## src/rtl/prim_fp_align_24bit_if.sv

```systemverilog
`default_nettype none
// ============================================================================
// Module   : prim_fp_align_24bit_if
// Brief    : Operand/result handshake bundle for the 24-bit FP aligner.
// Revision : 1.0 - initial release
// ============================================================================
interface prim_fp_align_24bit_if;
  logic        i_valid;
  logic        o_ready;
  logic [7:0]  i_exp_a;
  logic [7:0]  i_exp_b;
  logic [23:0] i_man_a;
  logic [23:0] i_man_b;
  logic        i_man_eq;
  logic        i_man_gt;
  logic        i_man_lt;
  logic        o_valid;
  logic        i_ready;
  logic [7:0]  o_exp_big;
  logic [23:0] o_man_big;
  logic [26:0] o_man_small;
  logic [7:0]  o_exp_diff;
  logic        o_swap;
  logic        o_ops_equal;

  modport slave (
    input  i_valid, i_exp_a, i_exp_b, i_man_a, i_man_b,
           i_man_eq, i_man_gt, i_man_lt, i_ready,
    output o_ready, o_valid, o_exp_big, o_man_big, o_man_small,
           o_exp_diff, o_swap, o_ops_equal
  );

  modport master (
    output i_valid, i_exp_a, i_exp_b, i_man_a, i_man_b,
           i_man_eq, i_man_gt, i_man_lt, i_ready,
    input  o_ready, o_valid, o_exp_big, o_man_big, o_man_small,
           o_exp_diff, o_swap, o_ops_equal
  );
endinterface
`default_nettype wire

```

## src/rtl/prim_fp_align_24bit.sv

```systemverilog
`default_nettype none
// ============================================================================
// Module   : prim_fp_align_24bit
// Brief    : Two-stage FP operand aligner: S1 orders operands, S2 shifts + sticky.
// Revision : 1.0 - initial release
// ============================================================================
module prim_fp_align_24bit (
  input  logic                        i_clk,
  input  logic                        i_rst,
  prim_fp_align_24bit_if.slave        bus
);
  localparam int unsigned C_EXT_W     = 27;
  localparam logic [7:0]  C_SHIFT_SAT = 8'd27;

  logic w_s1_adv;
  logic w_s2_adv;
  logic w_accept;
  logic r_s1_valid;
  logic r_s2_valid;

  assign w_s2_adv    = ~r_s2_valid | bus.i_ready;
  assign w_s1_adv    = ~r_s1_valid | w_s2_adv;
  assign w_accept    = bus.i_valid & w_s1_adv;
  assign bus.o_ready = w_s1_adv;

  // The magnitude order is fully determined by the exponents and i_man_lt/eq.
  logic w_unused_gt;
  assign w_unused_gt = bus.i_man_gt;

  logic       w_exp_a_gt;
  logic       w_exp_eq;
  logic       w_ops_eq;
  logic       w_a_big;
  logic [7:0] w_exp_diff;

  assign w_exp_a_gt = bus.i_exp_a > bus.i_exp_b;
  assign w_exp_eq   = bus.i_exp_a == bus.i_exp_b;
  assign w_ops_eq   = w_exp_eq & bus.i_man_eq;
  assign w_a_big    = w_exp_a_gt | (w_exp_eq & (~bus.i_man_lt | bus.i_man_eq));
  assign w_exp_diff = w_a_big ? (bus.i_exp_a - bus.i_exp_b) : (bus.i_exp_b - bus.i_exp_a);

  logic [7:0]  r_s1_exp_big;
  logic [23:0] r_s1_man_big;
  logic [23:0] r_s1_man_small;
  logic [7:0]  r_s1_exp_diff;
  logic        r_s1_swap;
  logic        r_s1_ops_eq;

  always_ff @(posedge i_clk or posedge i_rst) begin
    if (i_rst) begin
      r_s1_valid     <= 1'b0;
      r_s1_exp_big   <= '0;
      r_s1_man_big   <= '0;
      r_s1_man_small <= '0;
      r_s1_exp_diff  <= '0;
      r_s1_swap      <= 1'b0;
      r_s1_ops_eq    <= 1'b0;
    end else begin
      if (w_s1_adv) begin
        r_s1_valid <= bus.i_valid;
      end
      if (w_accept) begin
        r_s1_exp_big   <= w_a_big ? bus.i_exp_a : bus.i_exp_b;
        r_s1_man_big   <= w_a_big ? bus.i_man_a : bus.i_man_b;
        r_s1_man_small <= w_a_big ? bus.i_man_b : bus.i_man_a;
        r_s1_exp_diff  <= w_exp_diff;
        r_s1_swap      <= ~w_a_big;
        r_s1_ops_eq    <= w_ops_eq;
      end
    end
  end

  logic [26:0] w_ext;
  logic [26:0] w_shifted;
  logic [26:0] w_lost_mask;
  logic [26:0] w_aligned;

  // Bits shifted past the R position are folded into the sticky LSB.
  always_comb begin
    w_ext       = {r_s1_man_small, 3'b000};
    w_shifted   = w_ext >> r_s1_exp_diff[4:0];
    w_lost_mask = ~({C_EXT_W{1'b1}} << r_s1_exp_diff[4:0]);
    if (r_s1_exp_diff >= C_SHIFT_SAT) begin
      w_aligned = {26'b0, |r_s1_man_small};
    end else begin
      w_aligned = {w_shifted[26:1], w_shifted[0] | (|(w_ext & w_lost_mask))};
    end
  end

  logic [7:0]  r_exp_big;
  logic [23:0] r_man_big;
  logic [26:0] r_man_small;
  logic [7:0]  r_exp_diff;
  logic        r_swap;
  logic        r_ops_eq;

  always_ff @(posedge i_clk or posedge i_rst) begin
    if (i_rst) begin
      r_s2_valid  <= 1'b0;
      r_exp_big   <= '0;
      r_man_big   <= '0;
      r_man_small <= '0;
      r_exp_diff  <= '0;
      r_swap      <= 1'b0;
      r_ops_eq    <= 1'b0;
    end else if (w_s2_adv) begin
      r_s2_valid <= r_s1_valid;
      if (r_s1_valid) begin
        r_exp_big   <= r_s1_exp_big;
        r_man_big   <= r_s1_man_big;
        r_man_small <= w_aligned;
        r_exp_diff  <= r_s1_exp_diff;
        r_swap      <= r_s1_swap;
        r_ops_eq    <= r_s1_ops_eq;
      end
    end
  end

  assign bus.o_valid     = r_s2_valid;
  assign bus.o_exp_big   = r_exp_big;
  assign bus.o_man_big   = r_man_big;
  assign bus.o_man_small = r_man_small;
  assign bus.o_exp_diff  = r_exp_diff;
  assign bus.o_swap      = r_swap;
  assign bus.o_ops_equal = r_ops_eq;
endmodule
`default_nettype wire

```

## src/flat_wrapper.sv

```systemverilog
// flat-port wrapper written by rule: the top's interface ports become plain ports
module prim_fp_align_24bit_flat 
  (i_clk, i_rst, bus_i_valid, bus_i_exp_a, bus_i_exp_b, bus_i_man_a, bus_i_man_b, bus_i_man_eq, bus_i_man_gt, bus_i_man_lt, bus_i_ready, bus_o_ready, bus_o_valid, bus_o_exp_big, bus_o_man_big, bus_o_man_small, bus_o_exp_diff, bus_o_swap, bus_o_ops_equal);
  prim_fp_align_24bit_if bus_i ();
  input  logic i_clk;
  input  logic i_rst;
  input wire logic [$bits(bus_i.i_valid)-1:0] bus_i_valid;
  input wire logic [$bits(bus_i.i_exp_a)-1:0] bus_i_exp_a;
  input wire logic [$bits(bus_i.i_exp_b)-1:0] bus_i_exp_b;
  input wire logic [$bits(bus_i.i_man_a)-1:0] bus_i_man_a;
  input wire logic [$bits(bus_i.i_man_b)-1:0] bus_i_man_b;
  input wire logic [$bits(bus_i.i_man_eq)-1:0] bus_i_man_eq;
  input wire logic [$bits(bus_i.i_man_gt)-1:0] bus_i_man_gt;
  input wire logic [$bits(bus_i.i_man_lt)-1:0] bus_i_man_lt;
  input wire logic [$bits(bus_i.i_ready)-1:0] bus_i_ready;
  output wire logic [$bits(bus_i.o_ready)-1:0] bus_o_ready;
  output wire logic [$bits(bus_i.o_valid)-1:0] bus_o_valid;
  output wire logic [$bits(bus_i.o_exp_big)-1:0] bus_o_exp_big;
  output wire logic [$bits(bus_i.o_man_big)-1:0] bus_o_man_big;
  output wire logic [$bits(bus_i.o_man_small)-1:0] bus_o_man_small;
  output wire logic [$bits(bus_i.o_exp_diff)-1:0] bus_o_exp_diff;
  output wire logic [$bits(bus_i.o_swap)-1:0] bus_o_swap;
  output wire logic [$bits(bus_i.o_ops_equal)-1:0] bus_o_ops_equal;
  assign bus_i.i_valid = bus_i_valid;
  assign bus_i.i_exp_a = bus_i_exp_a;
  assign bus_i.i_exp_b = bus_i_exp_b;
  assign bus_i.i_man_a = bus_i_man_a;
  assign bus_i.i_man_b = bus_i_man_b;
  assign bus_i.i_man_eq = bus_i_man_eq;
  assign bus_i.i_man_gt = bus_i_man_gt;
  assign bus_i.i_man_lt = bus_i_man_lt;
  assign bus_i.i_ready = bus_i_ready;
  assign bus_o_ready = bus_i.o_ready;
  assign bus_o_valid = bus_i.o_valid;
  assign bus_o_exp_big = bus_i.o_exp_big;
  assign bus_o_man_big = bus_i.o_man_big;
  assign bus_o_man_small = bus_i.o_man_small;
  assign bus_o_exp_diff = bus_i.o_exp_diff;
  assign bus_o_swap = bus_i.o_swap;
  assign bus_o_ops_equal = bus_i.o_ops_equal;
  prim_fp_align_24bit u_core (.i_clk(i_clk), .i_rst(i_rst), .bus(bus_i));
endmodule
```

## config.mk

```make
export PLATFORM = ihp-sg13g2
export DESIGN_NAME = prim_fp_align_24bit_flat
export DESIGN_NICKNAME = d
export VERILOG_FILES = /design/src/rtl/prim_fp_align_24bit_if.sv /design/src/rtl/prim_fp_align_24bit.sv /design/src/flat_wrapper.sv
export SDC_FILE = /design/constraint.sdc
export NUM_CORES = 1
export LEC_CHECK = 0
export BUFFER_PORTS_ARGS = -buffer_cell sg13g2_buf_4
export CAP_MARGIN = 30
export CORE_ASPECT_RATIO = 1.1
export CORE_MARGIN = 20
export CORE_UTILIZATION = 39
export CTS_BUF_LIST = sg13g2_buf_4
export DETAILED_ROUTE_END_ITERATION = 7
export SLEW_MARGIN = 20
export SYNTH_ARGS = -nofsm -noshare
export SYNTH_HDL_FRONTEND = slang
export SYNTH_SLANG_ARGS = --single-unit
```

## constraint.sdc

```tcl
create_clock -name i_clk -period 3 [get_ports i_clk]
set_clock_uncertainty 0.1 [all_clocks]
set_input_delay 0.15 -clock i_clk [delete_from_list [all_inputs] [get_ports i_clk]]
set_output_delay 0.15 -clock i_clk [all_outputs]
set_load 0.01 [all_outputs]
```

* Yosys cells after proc, flatten, opt, wreduce, memory -nomap -nowiden *
Index checks and enable logic that the tools add are counted.

word-level totals
  register bits after elaboration = 137
  word-level logic and storage cells = 43

cells by class
  add/sub/neg operators = 2
  $lt $le $gt $ge = 2
  equal/unequal tests = 1
  shift-type cells = 2
  mux-type cells = 5
  bitwise logic cells = 14
  reductions and logical operators = 3

operators by type and width
  cell                                                                                 number
  24-bit two-way mux                                                                   2
  27-bit bitwise AND                                                                   1
  27-bit two-way mux                                                                   1
  27-bit inverter                                                                      1
  27-bit OR reduction                                                                  1
  27-bit by 5-bit left shift with 27-bit output, first input constant                  1
  27-bit by 5-bit right shift with 27-bit output                                       1
  24-bit OR reduction                                                                  1
  8-bit two-way mux                                                                    2
  8-bit subtractor                                                                     2
  8-bit equality test                                                                  1
  8-bit by 5-bit greater-or-equal comparator with 1-bit output, second input constant  1
  8-bit greater-than comparator                                                        1
  1-bit bitwise OR                                                                     5
  1-bit inverter                                                                       4
  1-bit bitwise AND                                                                    3
  2-bit AND reduction                                                                  1

* Depth between registers and ports, before layout *
Gate-level depths: netlist (run 1).

  depth in word-level cells = 6
  gate-level depth with buffers = 12

* Worst setup path after synthesis (run 1) *
No wires, ideal clock.

  path type = input to register
  start = input bus_i_exp_b[4]
  end = register u_core.r_s1_exp_diff[1]
  setup time = 0.128 ns
  arrival time = 1.361 ns
  data required time = 2.772 ns
  slack = 1.411 ns
  cell stages on the path = 11
  cell sequence = buf_8 xnor2_1 nand2_2 nor4_2 nor3_1 a21oi_2 buf_8 buf_16 mux2_1 xnor2_1 o21ai_1

between the ends
  cells in the longest elaborated chain, start to end = 4

RTL lines
  item                                                                                   RTL line                   text
  start, declared                                                                        flat_wrapper.sv:9          input wire logic [$bits(bus_i.i_exp_b)-1:0] bus_i_exp_b;
  parallel branches: the longest is 2 deep, another holds 8-bit greater-than comparator  n/a
  1-bit bitwise OR *                                                                     prim_fp_align_24bit.sv:39  assign w_a_big = w_exp_a_gt | (w_exp_eq & (~bus.i_man_lt | bus.i_man_eq));
  8-bit two-way mux *                                                                    prim_fp_align_24bit.sv:40  assign w_exp_diff = w_a_big ? (bus.i_exp_a - bus.i_exp_b) : (bus.i_exp_b - bus.i_exp_a);
  end signal, assigned                                                                   prim_fp_align_24bit.sv:66  r_s1_exp_diff <= w_exp_diff;
  end, declared                                                                          prim_fp_align_24bit.sv:45  logic [7:0] r_s1_exp_diff;

Every way passes the cells marked *.
A chain may end at the register's enable or synchronous reset.

* Final worst setup path (run 1) *
  start = input bus_i_exp_b[4]
  end = register u_core.r_s1_man_big[9]

between the ends
  cells in the longest elaborated chain, start to end = 4

RTL lines
  item                                                                                   RTL line                   text
  parallel branches: the longest is 2 deep, another holds 8-bit greater-than comparator  n/a
  1-bit bitwise OR *                                                                     prim_fp_align_24bit.sv:39
  24-bit two-way mux *                                                                   prim_fp_align_24bit.sv:64  r_s1_man_big <= w_a_big ? bus.i_man_a : bus.i_man_b;
  end signal, assigned                                                                   prim_fp_align_24bit.sv:64
  end, declared                                                                          prim_fp_align_24bit.sv:43  logic [23:0] r_s1_man_big;

Marks and branches as above.

==> results of run 1 <==
==> layer usage <==
| layer | vias up | routed length [µm] | global-route usage [%] |
|---|---|---|---|
| Metal1 | 3582 | - | - |
| Metal2 | 3049 | 16200 | 18.9 |
| Metal3 | 110 | 13900 | 12.6 |
| Metal4 | 2 | 885 | 0.0489 |
| Metal5 | - | 6 | 0 |
==> worst max-delay path, delay by kind of cell <==
| family | cells | cell delay (ns) |
|---|---|---|
| AO/OA/AOI/OAI | 3 | 0.40 |
| AND/OR/NAND/NOR | 3 | 0.55 |
| XOR/XNOR | 1 | 0.19 |
| buffers and inverters | 6 | 1.44 |
==> flip-flops by register name, summed over array words and instances (netlist names) <==
register	flops
u_core.r_s1_swap	1
u_core.bus.o_man_small	27
u_core.r_s1_exp_big	8
u_core.r_s1_man_small	24
u_core.r_s1_valid	1
u_core.r_s1_ops_eq	1
u_core.bus.o_exp_big	8
u_core.r_s1_exp_diff	8
u_core.r_s1_man_big	24
u_core.bus.o_exp_diff	8
u_core.bus.o_valid	1
u_core.bus.o_ops_equal	1
u_core.bus.o_man_big	24
u_core.bus.o_swap	1
==> worst max path at each step <==
stage | start | cells after the start | end
final | bus_i_exp_b[4] | 13 | u_core.r_s1_man_big[9]
after global routing | bus_i_exp_b[4] | 13 | u_core.r_s1_man_big[7]
after CTS | bus_i_exp_b[4] | 13 | u_core.r_s1_man_big[9]
after detailed placement | bus_i_exp_b[4] | 11 | u_core.r_s1_man_small[11]
after global placement | bus_i_exp_b[4] | 11 | u_core.r_s1_man_small[11]
after floorplan | i_rst | 1 | u_core.bus.o_exp_big[0]
==> synthesized netlist by cell type (all sizes together), types with 8 or more instances <==
library cell / instances
nand2: 94
or2: 10
dfrbpq: 137
nand2b: 16
nand3: 8
inv: 31
a21oi: 59
mux2: 162
buf: 63
nor3: 10
o21ai: 90
a22oi: 20
nor2: 32
nor2b: 37
==> metrics by stage <==
stage	utilization, %	hold slack (ns)	setup slack (ns)
after floorplan	-	0.147	0.203
after global placement	45.8	0.171	0.788
after detailed placement	45.8	0.177	0.759
after CTS	52.2	0.00230	0.478
after global routing	52.2	0.0124	0.321
final	52.2	0.0464	0.422
==> where the power goes <==
| group | switching, W | total, W | internal (W) |
|---|---|---|---|
| Combinational | 0.000772 | 0.00171 | 0.000937 |
| Clock | 0.000468 | 0.00107 | 0.000604 |
| Sequential | 0.000192 | 0.00318 | 0.00298 |
==> layout make-up <==
cell class,instances,area share (%)
inverter,31,0.904
clock buffer,49,3.81
sequential,137,35.9
timing repair buffer,329,22.9
clock inverter,9,0.262
multi-input combinational,583,36.2
==> cell families (layout without fill, tap and decap cells) <==
| family | count (synthesis) | count (layout) | synth area share, % |
|---|---|---|---|
| simple gates | 226 | 226 | 13.2 |
| compound gates | 181 | 181 | 12.2 |
| mux | 162 | 162 | 20.7 |
| flops | 137 | 137 | 47.2 |
| buf+inv | 94 | 418 | 5.37 |
| xor+xnor | 14 | 14 | 1.43 |
==> reports/metrics.cfg, run 1 <==
[status]
status = finished with violations
violations = max-fanout violations

[timing]
fin_crit_ns = 2.58
drv_fanout = 1
finalSetupTns_ns = 0
fin_crit_sh_pct = 85.9
timing.slew.headroom_pct = 86.6
slew_violations = 0
timing.fmax_mhz = 388
rsz0062_at_grt = false
hold_viol = 0
worst_pin_slew_ns = 0.336
finalSetupViolations = 0

[yosys]
syn_nets = 885
synth_warnings = 1
synthFlopType = dfrbpq_1
synthCells = 814
synth_top_cell_by_area = dfrbpq_1
synth_seq_cells = 137
synthesis.area_um2 = 14200
yosys.area.top_type_share_pct = 47.2
synth_seq_area_share_pct = 47.2
synth_cell_types = 31
yosys-top-cells-area = dfrbpq_1 (47%), mux2_1 (21%), o21ai_1 (5.7%), nand2_1 (4.7%), a21oi_1 (3.7%)
syn-mean-instance-area_um2 = 17.5

[critical_path]
r2r_cells = 8
end_kind = flop
cp.arrival_ns = 2.73
cpPeakStageDelay_ns = 0.38
crit_path_top_delay_cell = dlygate4sd3_1
crit_fanout = 8
worstPathCellList = dlygate4sd3_1 > buf_4 > xnor2_1 > nand2_2 > nor4_2 > nor3_1 > a21oi_2 > buf_1 > buf_1 > buf_1 > a21oi_1 > dlygate4sd3_1 > o21ai_1
required_ns = 3.15
critPathLaunchType = input port
rr_endpoint = u_core.bus.o_man_small[0]
r2r-start = u_core.r_s1_exp_diff[1]
rrSetupSlack_ns = 1.11
cp_common_cell = buf_1
path_class = in2reg

[clock_network]
clkLatencyLatePin_ns = 0.39
htree_levels = 5
cts_root_buf = buf_4
cts.sinks = 137
cts.clk_slew.worst_paths_ns = 0.04
cts.repair.resized = 0
numCtsBuffers = 49
postCtsSetupBuffers = 0
clockBufferDepth = 3
ctsHoldBuffers = 93
cts_tree = built

[power_and_ir_drop]
p_leak_nw = 1210
power_w = 0.00596
ir_drop_v = 0.00315
p_per_area_nw_per_um2 = 319

[cells_and_area]
fin_nets = 1202
fin_area_um2 = 18700
final_cell_mix = buf_4 (190), mux2_1 (162), dfrbpq_1 (137), dlygate4sd3_1 (94), nand2_1 (93)
fillCellCount = 1972
multi_input_area_um2 = 6760
syn2layout_area_growth_pct = 31.2
seq_area_um2 = 6710
layout_commonest_cell = buf_4
insertedDiodeCount = 0
final_cell_count_no_fill = 1138
drive_gt1_share_pct = 17.3

[global_route]
grt_pass1_vias = 6995
grt_usage_pct = 7.74
grt_max_degree = 17
grt_overflow = 0
grt_pass1_wl_um = 47500
antenna_found_initial = 0

[placed_design]
hpwlAfterDp_um = 23900
portBuffers = 140
place_inst = 986
place_area_um2 = 16400
gp_congestion = 0.535

[routing]
via_per_inst = 5.93
firstDrtPassIters = 5
drt-initial-drc-count = 315
wl_per_cell_um = 27.3
antenna_left = 0
drc_errors = 0
vias = 6743
wl_um = 31000

[worst_hold_path]
hold_class = in2reg
min_to = u_core.r_s1_exp_diff[7]
min_delay_path_depth = 5
min_from = bus_i_exp_b[6]

[die]
tap_cells = 0
rows = 52
core-area_um2 = 35800
die-height_um = 240
ios = 142
die_area_um2 = 53400
initial_utilization_pct = 39.8
die_x_um = 222

[job]
drv_cap = 0

No activity file was read; power rests on OpenSTA's default activity.
==> run 2: changes to the inputs <==
==> constraint.sdc (replaced) <==
create_clock -name i_clk -period 3 [get_ports i_clk]
set_clock_uncertainty 0.1 [all_clocks]
set_input_delay 0.6 -clock i_clk [delete_from_list [all_inputs] [get_ports i_clk]]
set_output_delay 0.6 -clock i_clk [all_outputs]
set_load 0.01 [all_outputs]
==> run 2 against run 1 <==
Against the previous run: the run still ends with max-fanout violations unresolved; die area stayed put; sequential power hardly changed; first-iteration DRC count is 16% higher; routed wire length is 4.6% lower; clock-buffer cell count stayed put; via count is 5.3% lower; clock power hardly changed; critical path depth is 1 lower; largest power group unchanged.
==> reports/metrics.cfg, run 2 (same netlist as run 1, synthesis figures left out) <==
[die]
tap_cells = 0  ; unchanged
die-height_um = 240  ; unchanged
rows = 52  ; unchanged
die_x_um = 222  ; unchanged
ios = 142  ; unchanged
core-area_um2 = 35800  ; unchanged
die_area_um2 = 53400  ; unchanged
initial_utilization_pct = 39.8  ; unchanged

[global_route]
grt_overflow = 0  ; unchanged
grt_pass1_wl_um = 45100  ; -5.1%
grt_max_degree = 17  ; unchanged
grt_pass1_vias = 6719  ; -3.9%
antenna_found_initial = 0  ; unchanged
grt_usage_pct = 7.40  ; -0.34 points

[clock_network]
cts_tree = built
postCtsSetupBuffers = 0  ; unchanged
ctsHoldBuffers = 0  ; -100%
clockBufferDepth = 3  ; unchanged
cts.clk_slew.worst_paths_ns = 0.04  ; about the same
clkLatencyLatePin_ns = 0.39  ; about the same
cts.repair.resized = 0  ; unchanged
numCtsBuffers = 49  ; unchanged
htree_levels = 5  ; unchanged
cts.sinks = 137  ; unchanged
cts_root_buf = buf_4

[job]
drv_cap = 0  ; unchanged

[routing]
via_per_inst = 6.10  ; +3.0%
vias = 6383  ; -5.3%
wl_um = 29600  ; -4.6%
firstDrtPassIters = 4  ; -1
wl_per_cell_um = 28.3  ; +3.8%
antenna_left = 0  ; unchanged
drc_errors = 0  ; unchanged
drt-initial-drc-count = 364  ; +16%

[timing]
finalSetupViolations = 0  ; unchanged
finalSetupTns_ns = 0  ; unchanged
rsz0062_at_grt = false
timing.slew.headroom_pct = 87.5  ; +0.94 points
drv_fanout = 1  ; unchanged
hold_viol = 0  ; unchanged
slew_violations = 0  ; unchanged
worst_pin_slew_ns = 0.312  ; -0.0237 ns
timing.fmax_mhz = 472  ; +22%
fin_crit_ns = 2.12  ; -0.459 ns
fin_crit_sh_pct = 70.6  ; -15 points

[placed_design]
gp_congestion = 0.534  ; -0.17%
hpwlAfterDp_um = 23700  ; -0.73%
portBuffers = 140  ; unchanged
place_inst = 988  ; +0.20%

[critical_path]
crit_fanout = 8  ; unchanged
critPathLaunchType = input port
r2r_cells = 9  ; +1
cp_common_cell = buf_1
cp.arrival_ns = 2.29  ; -0.44 ns
crit_end = u_core.r_s1_man_big[12]
r2r-start = u_core.r_s1_exp_diff[1]
path_class = in2reg
rrSetupSlack_ns = 0.98  ; -0.13 ns
crit_start = bus_i_exp_b[4]
required_ns = 3.17  ; +0.02 ns
worstPathCellList = buf_4 > xnor2_1 > nand2_2 > nor4_2 > nor3_1 > a21oi_2 > buf_1 > buf_1 > buf_1 > nor2b_1 > a21oi_1 > o21ai_1
rr_endpoint = u_core.bus.o_man_small[0]
end_kind = flop
crit_path_top_delay_cell = nor4_2
cpPeakStageDelay_ns = 0.26  ; -0.12 ns

[cells_and_area]
insertedDiodeCount = 0  ; unchanged
fillCellCount = 2102  ; +6.6%
drive_gt1_share_pct = 18.5  ; +1.2 points
final_cell_count_no_fill = 1046  ; -8.1%
syn2layout_area_growth_pct = 20.4
layout_commonest_cell = buf_4
post-route-util_pct = 47.9  ; -4.3 points
largest_reg_flops = 27  ; unchanged
final_cell_mix = buf_4 (189), mux2_1 (162), dfrbpq_1 (137), buf_1 (96), nand2_1 (93)
fin_nets = 1110  ; -7.7%

[worst_hold_path]
hold_class = reg2reg

[status]
violations = max-fanout violations
status = finished with violations

[power_and_ir_drop]
p_leak_nw = 1270  ; +4.6%
p_per_area_nw_per_um2 = 341  ; +6.8%
ir_drop_v = 0.00318  ; +1.1%

-- run 2: changes by cell type in the layout (fill, tap and decap cells not counted), sizes merged --
cell,before,now
buf,284,286
dlygate4sd3,94,0
-- run 2: worst max-delay path, delay by kind of cell --
family	cells	cell delay (ns)
compound gates	3	0.26
simple gates	4	0.53
buf+inv	4	0.68
xor+xnor	1	0.20
-- run 2: how the worst min path moves through the flow --
stage	start	to	slack (ns)	cells after the start
floorplan	u_core.r_s1_ops_eq	u_core.r_s1_ops_eq	0.16	2
global placement	u_core.r_s1_man_big[8]	u_core.r_s1_man_big[8]	0.17	2
detailed placement	u_core.r_s1_man_big[8]	u_core.r_s1_man_big[8]	0.18	2
CTS	u_core.r_s1_man_big[8]	u_core.r_s1_man_big[8]	0.19	2
global route	u_core.r_s1_man_big[11]	u_core.r_s1_man_big[11]	0.20	2
finish	u_core.bus.o_man_small[12]	u_core.bus.o_man_small[12]	0.18	2
-- run 2: report_power, final --
group          switching, W  internal [W]
clock network      0.000478      0.000604
registers          0.000201       0.00298
logic              0.000737      0.000838
-- run 2: area by class of cell --
type	count	area (µm²)	share of cell area [%]
clock buffer	49	711	4.15
clock inverter	9	49.0	0.286
inverter	31	171	0.995
multi-input combinational	583	6760	39.4
sequential	137	6710	39.2
timing repair buffer	237	2740	16.0
-- run 2: metal layers --
layer,wire length (µm),global-route usage (%),part of all wire [%]
Metal5,66,0,0.22
Metal4,624,0.0407,2.1
Metal3,13500,12.3,46
Metal2,15400,17.8,52
-- run 2: metrics by stage --
step | hold slack [ns] | area [µm²] | worst slack [ns] | power (W)
floorplan | 0.162 | 14200 | 0.896 | 0.00416
global placement | 0.172 | 16400 | 0.493 | 0.00479
detailed placement | 0.177 | 16400 | 0.466 | 0.00480
CTS | 0.186 | 17100 | 0.897 | 0.00588
global route | 0.200 | 17100 | 0.695 | 0.00615
finish | 0.183 | 17100 | 0.881 | 0.00584
==> run 3: changes to the inputs <==
--- a/config.mk
+++ b/config.mk
@@ -5,6 +5,7 @@
 export SDC_FILE = /design/constraint.sdc
 export NUM_CORES = 1
 export LEC_CHECK = 0
+export ABC_AREA = 1
 export BUFFER_PORTS_ARGS = -buffer_cell sg13g2_buf_4
 export CAP_MARGIN = 30
 export CORE_ASPECT_RATIO = 1.1
==> constraint.sdc (replaced) <==
create_clock -name i_clk -period 1.8 [get_ports i_clk]
set_clock_uncertainty 0.1 [all_clocks]
set_input_delay 0.36 -clock i_clk [delete_from_list [all_inputs] [get_ports i_clk]]
set_output_delay 0.36 -clock i_clk [all_outputs]
set_load 0.01 [all_outputs]
==> run 3 against run 2 <==
Against the previous run: the run still ends with max-fanout violations unresolved; worst hold slack got worse by 0.14 ns; cell count is 25% higher; area after synthesis down 0.45%; total power rose by 57%; first-iteration DRC count is 17% higher; global-route usage rose by 0.90 points; synthesized cell count up 25%; combinational power is 50% higher; sequential share of layout area shrank 1.5 points; sequential power grew 58%; routed wire length rose by 11%.
==> reports/metrics.cfg, run 3 <==
[clock_network]
cts_tree = built
cts.clk_slew.worst_paths_ns = 0.04  ; about the same
numCtsBuffers = 49  ; unchanged
htree_levels = 5  ; unchanged
postCtsSetupBuffers = 0  ; unchanged
clockBufferDepth = 3  ; unchanged
clkLatencyLatePin_ns = 0.40  ; about the same
cts.sinks = 137  ; unchanged
cts_root_buf = buf_4

[yosys]
synthTopCellsByCount = nand2_1 (235), o21ai_1 (139), dfrbpq_1 (137)
synthesis.area_um2 = 14200  ; -0.45%
synth_top_cell_by_area = dfrbpq_1
synth_cell_types = 29  ; -6.5%
synth_seq_area_share_pct = 47.4  ; +0.22 points
synth_warnings = 1  ; unchanged
synthCells = 1020  ; +25%
yosys.area.top_type_share_pct = 47.4  ; +0.22 points
syn-mean-instance-area_um2 = 13.9  ; -21%
synth_seq_cells = 137  ; unchanged
yosysMostFrequentCell = nand2_1
syn_nets = 1091  ; +23%
yosys-top-cells-area = dfrbpq_1 (47%), nand2_1 (12%), o21ai_1 (8.9%), a21oi_1 (5.5%), inv_1 (4.7%)
synthFlopType = dfrbpq_1

[critical_path]
r2r-start = u_core.r_s1_exp_diff[0]
critical_path_buf_inv_count = 4  ; unchanged
critPathLaunchType = flop
crit_family = buffers and inverters
cp_common_cell = nand2_1
cpPeakStageDelay_ns = 0.21  ; -0.05 ns
path_class = reg2reg
rrSetupSlack_ns = 0.19  ; -0.79 ns
rr_endpoint = u_core.bus.o_man_small[0]
required_ns = 1.97  ; -1.20 ns
r2r_cells = 14  ; +5
crit_fanout = 7  ; -1
worstPathCellList = buf_2 > buf_1 > buf_1 > o21ai_1 > o21ai_1 > inv_1 > nand2_1 > o21ai_1 > nand2_1 > nand2_1 > nor2_1 > nand2_1 > nand2_1 > o21ai_1
crit_path_top_delay_cell = dfrbpq_1
cp.arrival_ns = 1.78  ; -0.51 ns
end_kind = flop

[placed_design]
gp_congestion = 0.543  ; +1.7%
portBuffers = 140  ; unchanged
dp_slack_ns = -0.0641  ; -0.530 ns
hpwlAfterDp_um = 26800  ; +13%
place_area_um2 = 16900  ; +3.1%
place_inst = 1242  ; +26%

[routing]
wl_per_cell_um = 25.2  ; -11%
antenna_left = 0  ; unchanged
drc_errors = 0  ; unchanged
wl_um = 33000  ; +11%
wl_metal2_um = 16700  ; +8.2%
wl_metal3_um = 15700  ; +16%
metal4_length_um = 605  ; -3.0%
via_per_inst = 5.83  ; -4.5%
vias = 7644  ; +20%
firstDrtPassIters = 4  ; unchanged
drt-initial-drc-count = 426  ; +17%

[timing]
fin_ws_ns = 0.188  ; -0.693 ns
fin_crit_sh_pct = 89.5
timing.slew.headroom_pct = 88.4  ; +0.84 points
hold_viol = 0  ; unchanged
slew_violations = 0  ; unchanged
worst_pin_slew_ns = 0.291  ; -0.0211 ns
finalSetupViolations = 0  ; unchanged
timing.fmax_mhz = 620
fin_crit_ns = 1.61
finalSetupTns_ns = 0  ; unchanged
rsz0062_at_grt = false
drv_fanout = 1  ; unchanged

[worst_hold_path]
hold_class = in2reg
min_from = bus_i_valid
min_delay_path_depth = 3  ; +1
min_to = u_core.r_s1_valid

[die]
die_x_um = 222  ; -0.18%
tap_cells = 0  ; unchanged
die-height_um = 240  ; -0.19%
rows = 52  ; unchanged
initial_utilization_pct = 39.7  ; -0.073 points
ios = 142  ; unchanged
core-area_um2 = 35700  ; -0.26%
die_area_um2 = 53200  ; -0.37%

[job]
drv_cap = 0  ; unchanged

[global_route]
grt.busiest_layer = Metal2
grt_usage_pct = 8.30  ; +0.90 points
grtUsagemetal3_pct = 14.2  ; +2.0 points
use_metal2_pct = 19.4  ; +1.6 points
grt_use_metal4_pct = 0  ; -0.041 points
grt_pass1_vias = 7848  ; +17%
grt_max_degree = 17  ; unchanged
antenna_found_initial = 0  ; unchanged
grt_pass1_wl_um = 51200  ; +14%
grt_overflow = 0  ; unchanged

[cells_and_area]
multi_input_area_um2 = 6120  ; -9.4%
syn2layout_area_growth_pct = 25.7
layout_commonest_cell = nand2_1
final_cell_mix = nand2_1 (235), buf_4 (192), o21ai_1 (139), dfrbpq_1 (137), inv_1 (131)
fillCellCount = 2135  ; +1.6%
seq_area_um2 = 6710  ; unchanged
final_cell_count_no_fill = 1311  ; +25%
fin_nets = 1375  ; +24%
largest_reg_flops = 27  ; unchanged
fin_area_um2 = 17800  ; +4.0%
drive_gt1_share_pct = 19.5  ; +0.90 points
insertedDiodeCount = 0  ; unchanged

[power_and_ir_drop]
power_w = 0.00919  ; +57%
p_leak_nw = 1220  ; -3.9%
p_per_area_nw_per_um2 = 515  ; +51%
ir_drop_v = 0.0110  ; +250%

[status]
status = finished with violations
violations = max-fanout violations

[run 3: cell count changes in the layout (fill, tap and decap cells not counted), moves of 40 or more]
cell     change
mux2_1     -157
nand2_1    +142
inv_1       +92
o21ai_1     +49
a22oi_1     +40
[run 3: area by class of cell]
class	count	area share, %
clock buffer	49	3.99
multi-input combinational	694	34.4
inverter	129	4.05
timing repair buffer	293	19.7
clock inverter	9	0.275
sequential	137	37.7
[run 3: cells by family after synthesis]
family / after synthesis / synth area share (%)
flip-flops: 137 / 47.4
buffers and inverters: 189 / 9.43
multiplexers: 5 / 0.640
AO/OA/AOI/OAI: 295 / 20.0
XOR/XNOR: 9 / 0.922
AND/OR/NAND/NOR: 385 / 21.6
[run 3: repair_timing]
item / in CTS / in global routing
resized for setup: 0 / 0
hold buffers: 0 / 11
endpoints found under the hold margin: 0 / 11
[run 3: metrics by stage]
| step | util, % | hold WS (ns) |
|---|---|---|
| final | 50.0 | 0.0435 |
| after global routing | 50.0 | 0.000409 |
| after CTS | 49.5 | 0.0202 |
| after detailed placement | 47.3 | 0.187 |
| after global placement | 47.3 | 0.181 |
| after floorplan | - | 0.176 |
[run 3: where the power goes]
group | switching [W] | internal [W]
Combinational | 0.00133 | 0.00101
Clock | 0.000807 | 0.00101
Sequential | 0.000222 | 0.00480
[run 3: per-layer routing]
layer	vias to the layer above	part of all wire, %
Metal2	3476	51
Metal3	121	48
Metal5	-	0
Metal4	0	1.8
Metal1	4047	-
[run 3: how the worst max path moves through the flow]
| stage | cells past startpoint | slack [ns] | start | endpoint |
|---|---|---|---|---|
| floorplan | 13 | 0.29 | bus_i_exp_b[6] | u_core.r_s1_exp_diff[1] |
| global placement | 15 | -0.03 | bus_i_exp_a[5] | u_core.r_s1_man_small[10] |
| detailed placement | 12 | -0.06 | bus_i_exp_b[2] | u_core.r_s1_man_small[10] |
| CTS | 14 | 0.20 | u_core.r_s1_exp_diff[0] | u_core.bus.o_man_small[0] |
| global route | 14 | 0.06 | u_core.r_s1_exp_diff[0] | u_core.bus.o_man_small[0] |
| finish | 14 | 0.19 | u_core.r_s1_exp_diff[0] | u_core.bus.o_man_small[0] |
[run 3: worst reg2reg max path, stage delays in order, from the launching register on]
cell	delay (ns)
dfrbpq_1	0.21
buf_2	0.14
buf_1	0.15
buf_1	0.13
o21ai_1	0.11
o21ai_1	0.12
inv_1	0.07
nand2_1	0.04
o21ai_1	0.08
nand2_1	0.07
nand2_1	0.06
nor2_1	0.08
nand2_1	0.06
nand2_1	0.04
o21ai_1	0.04
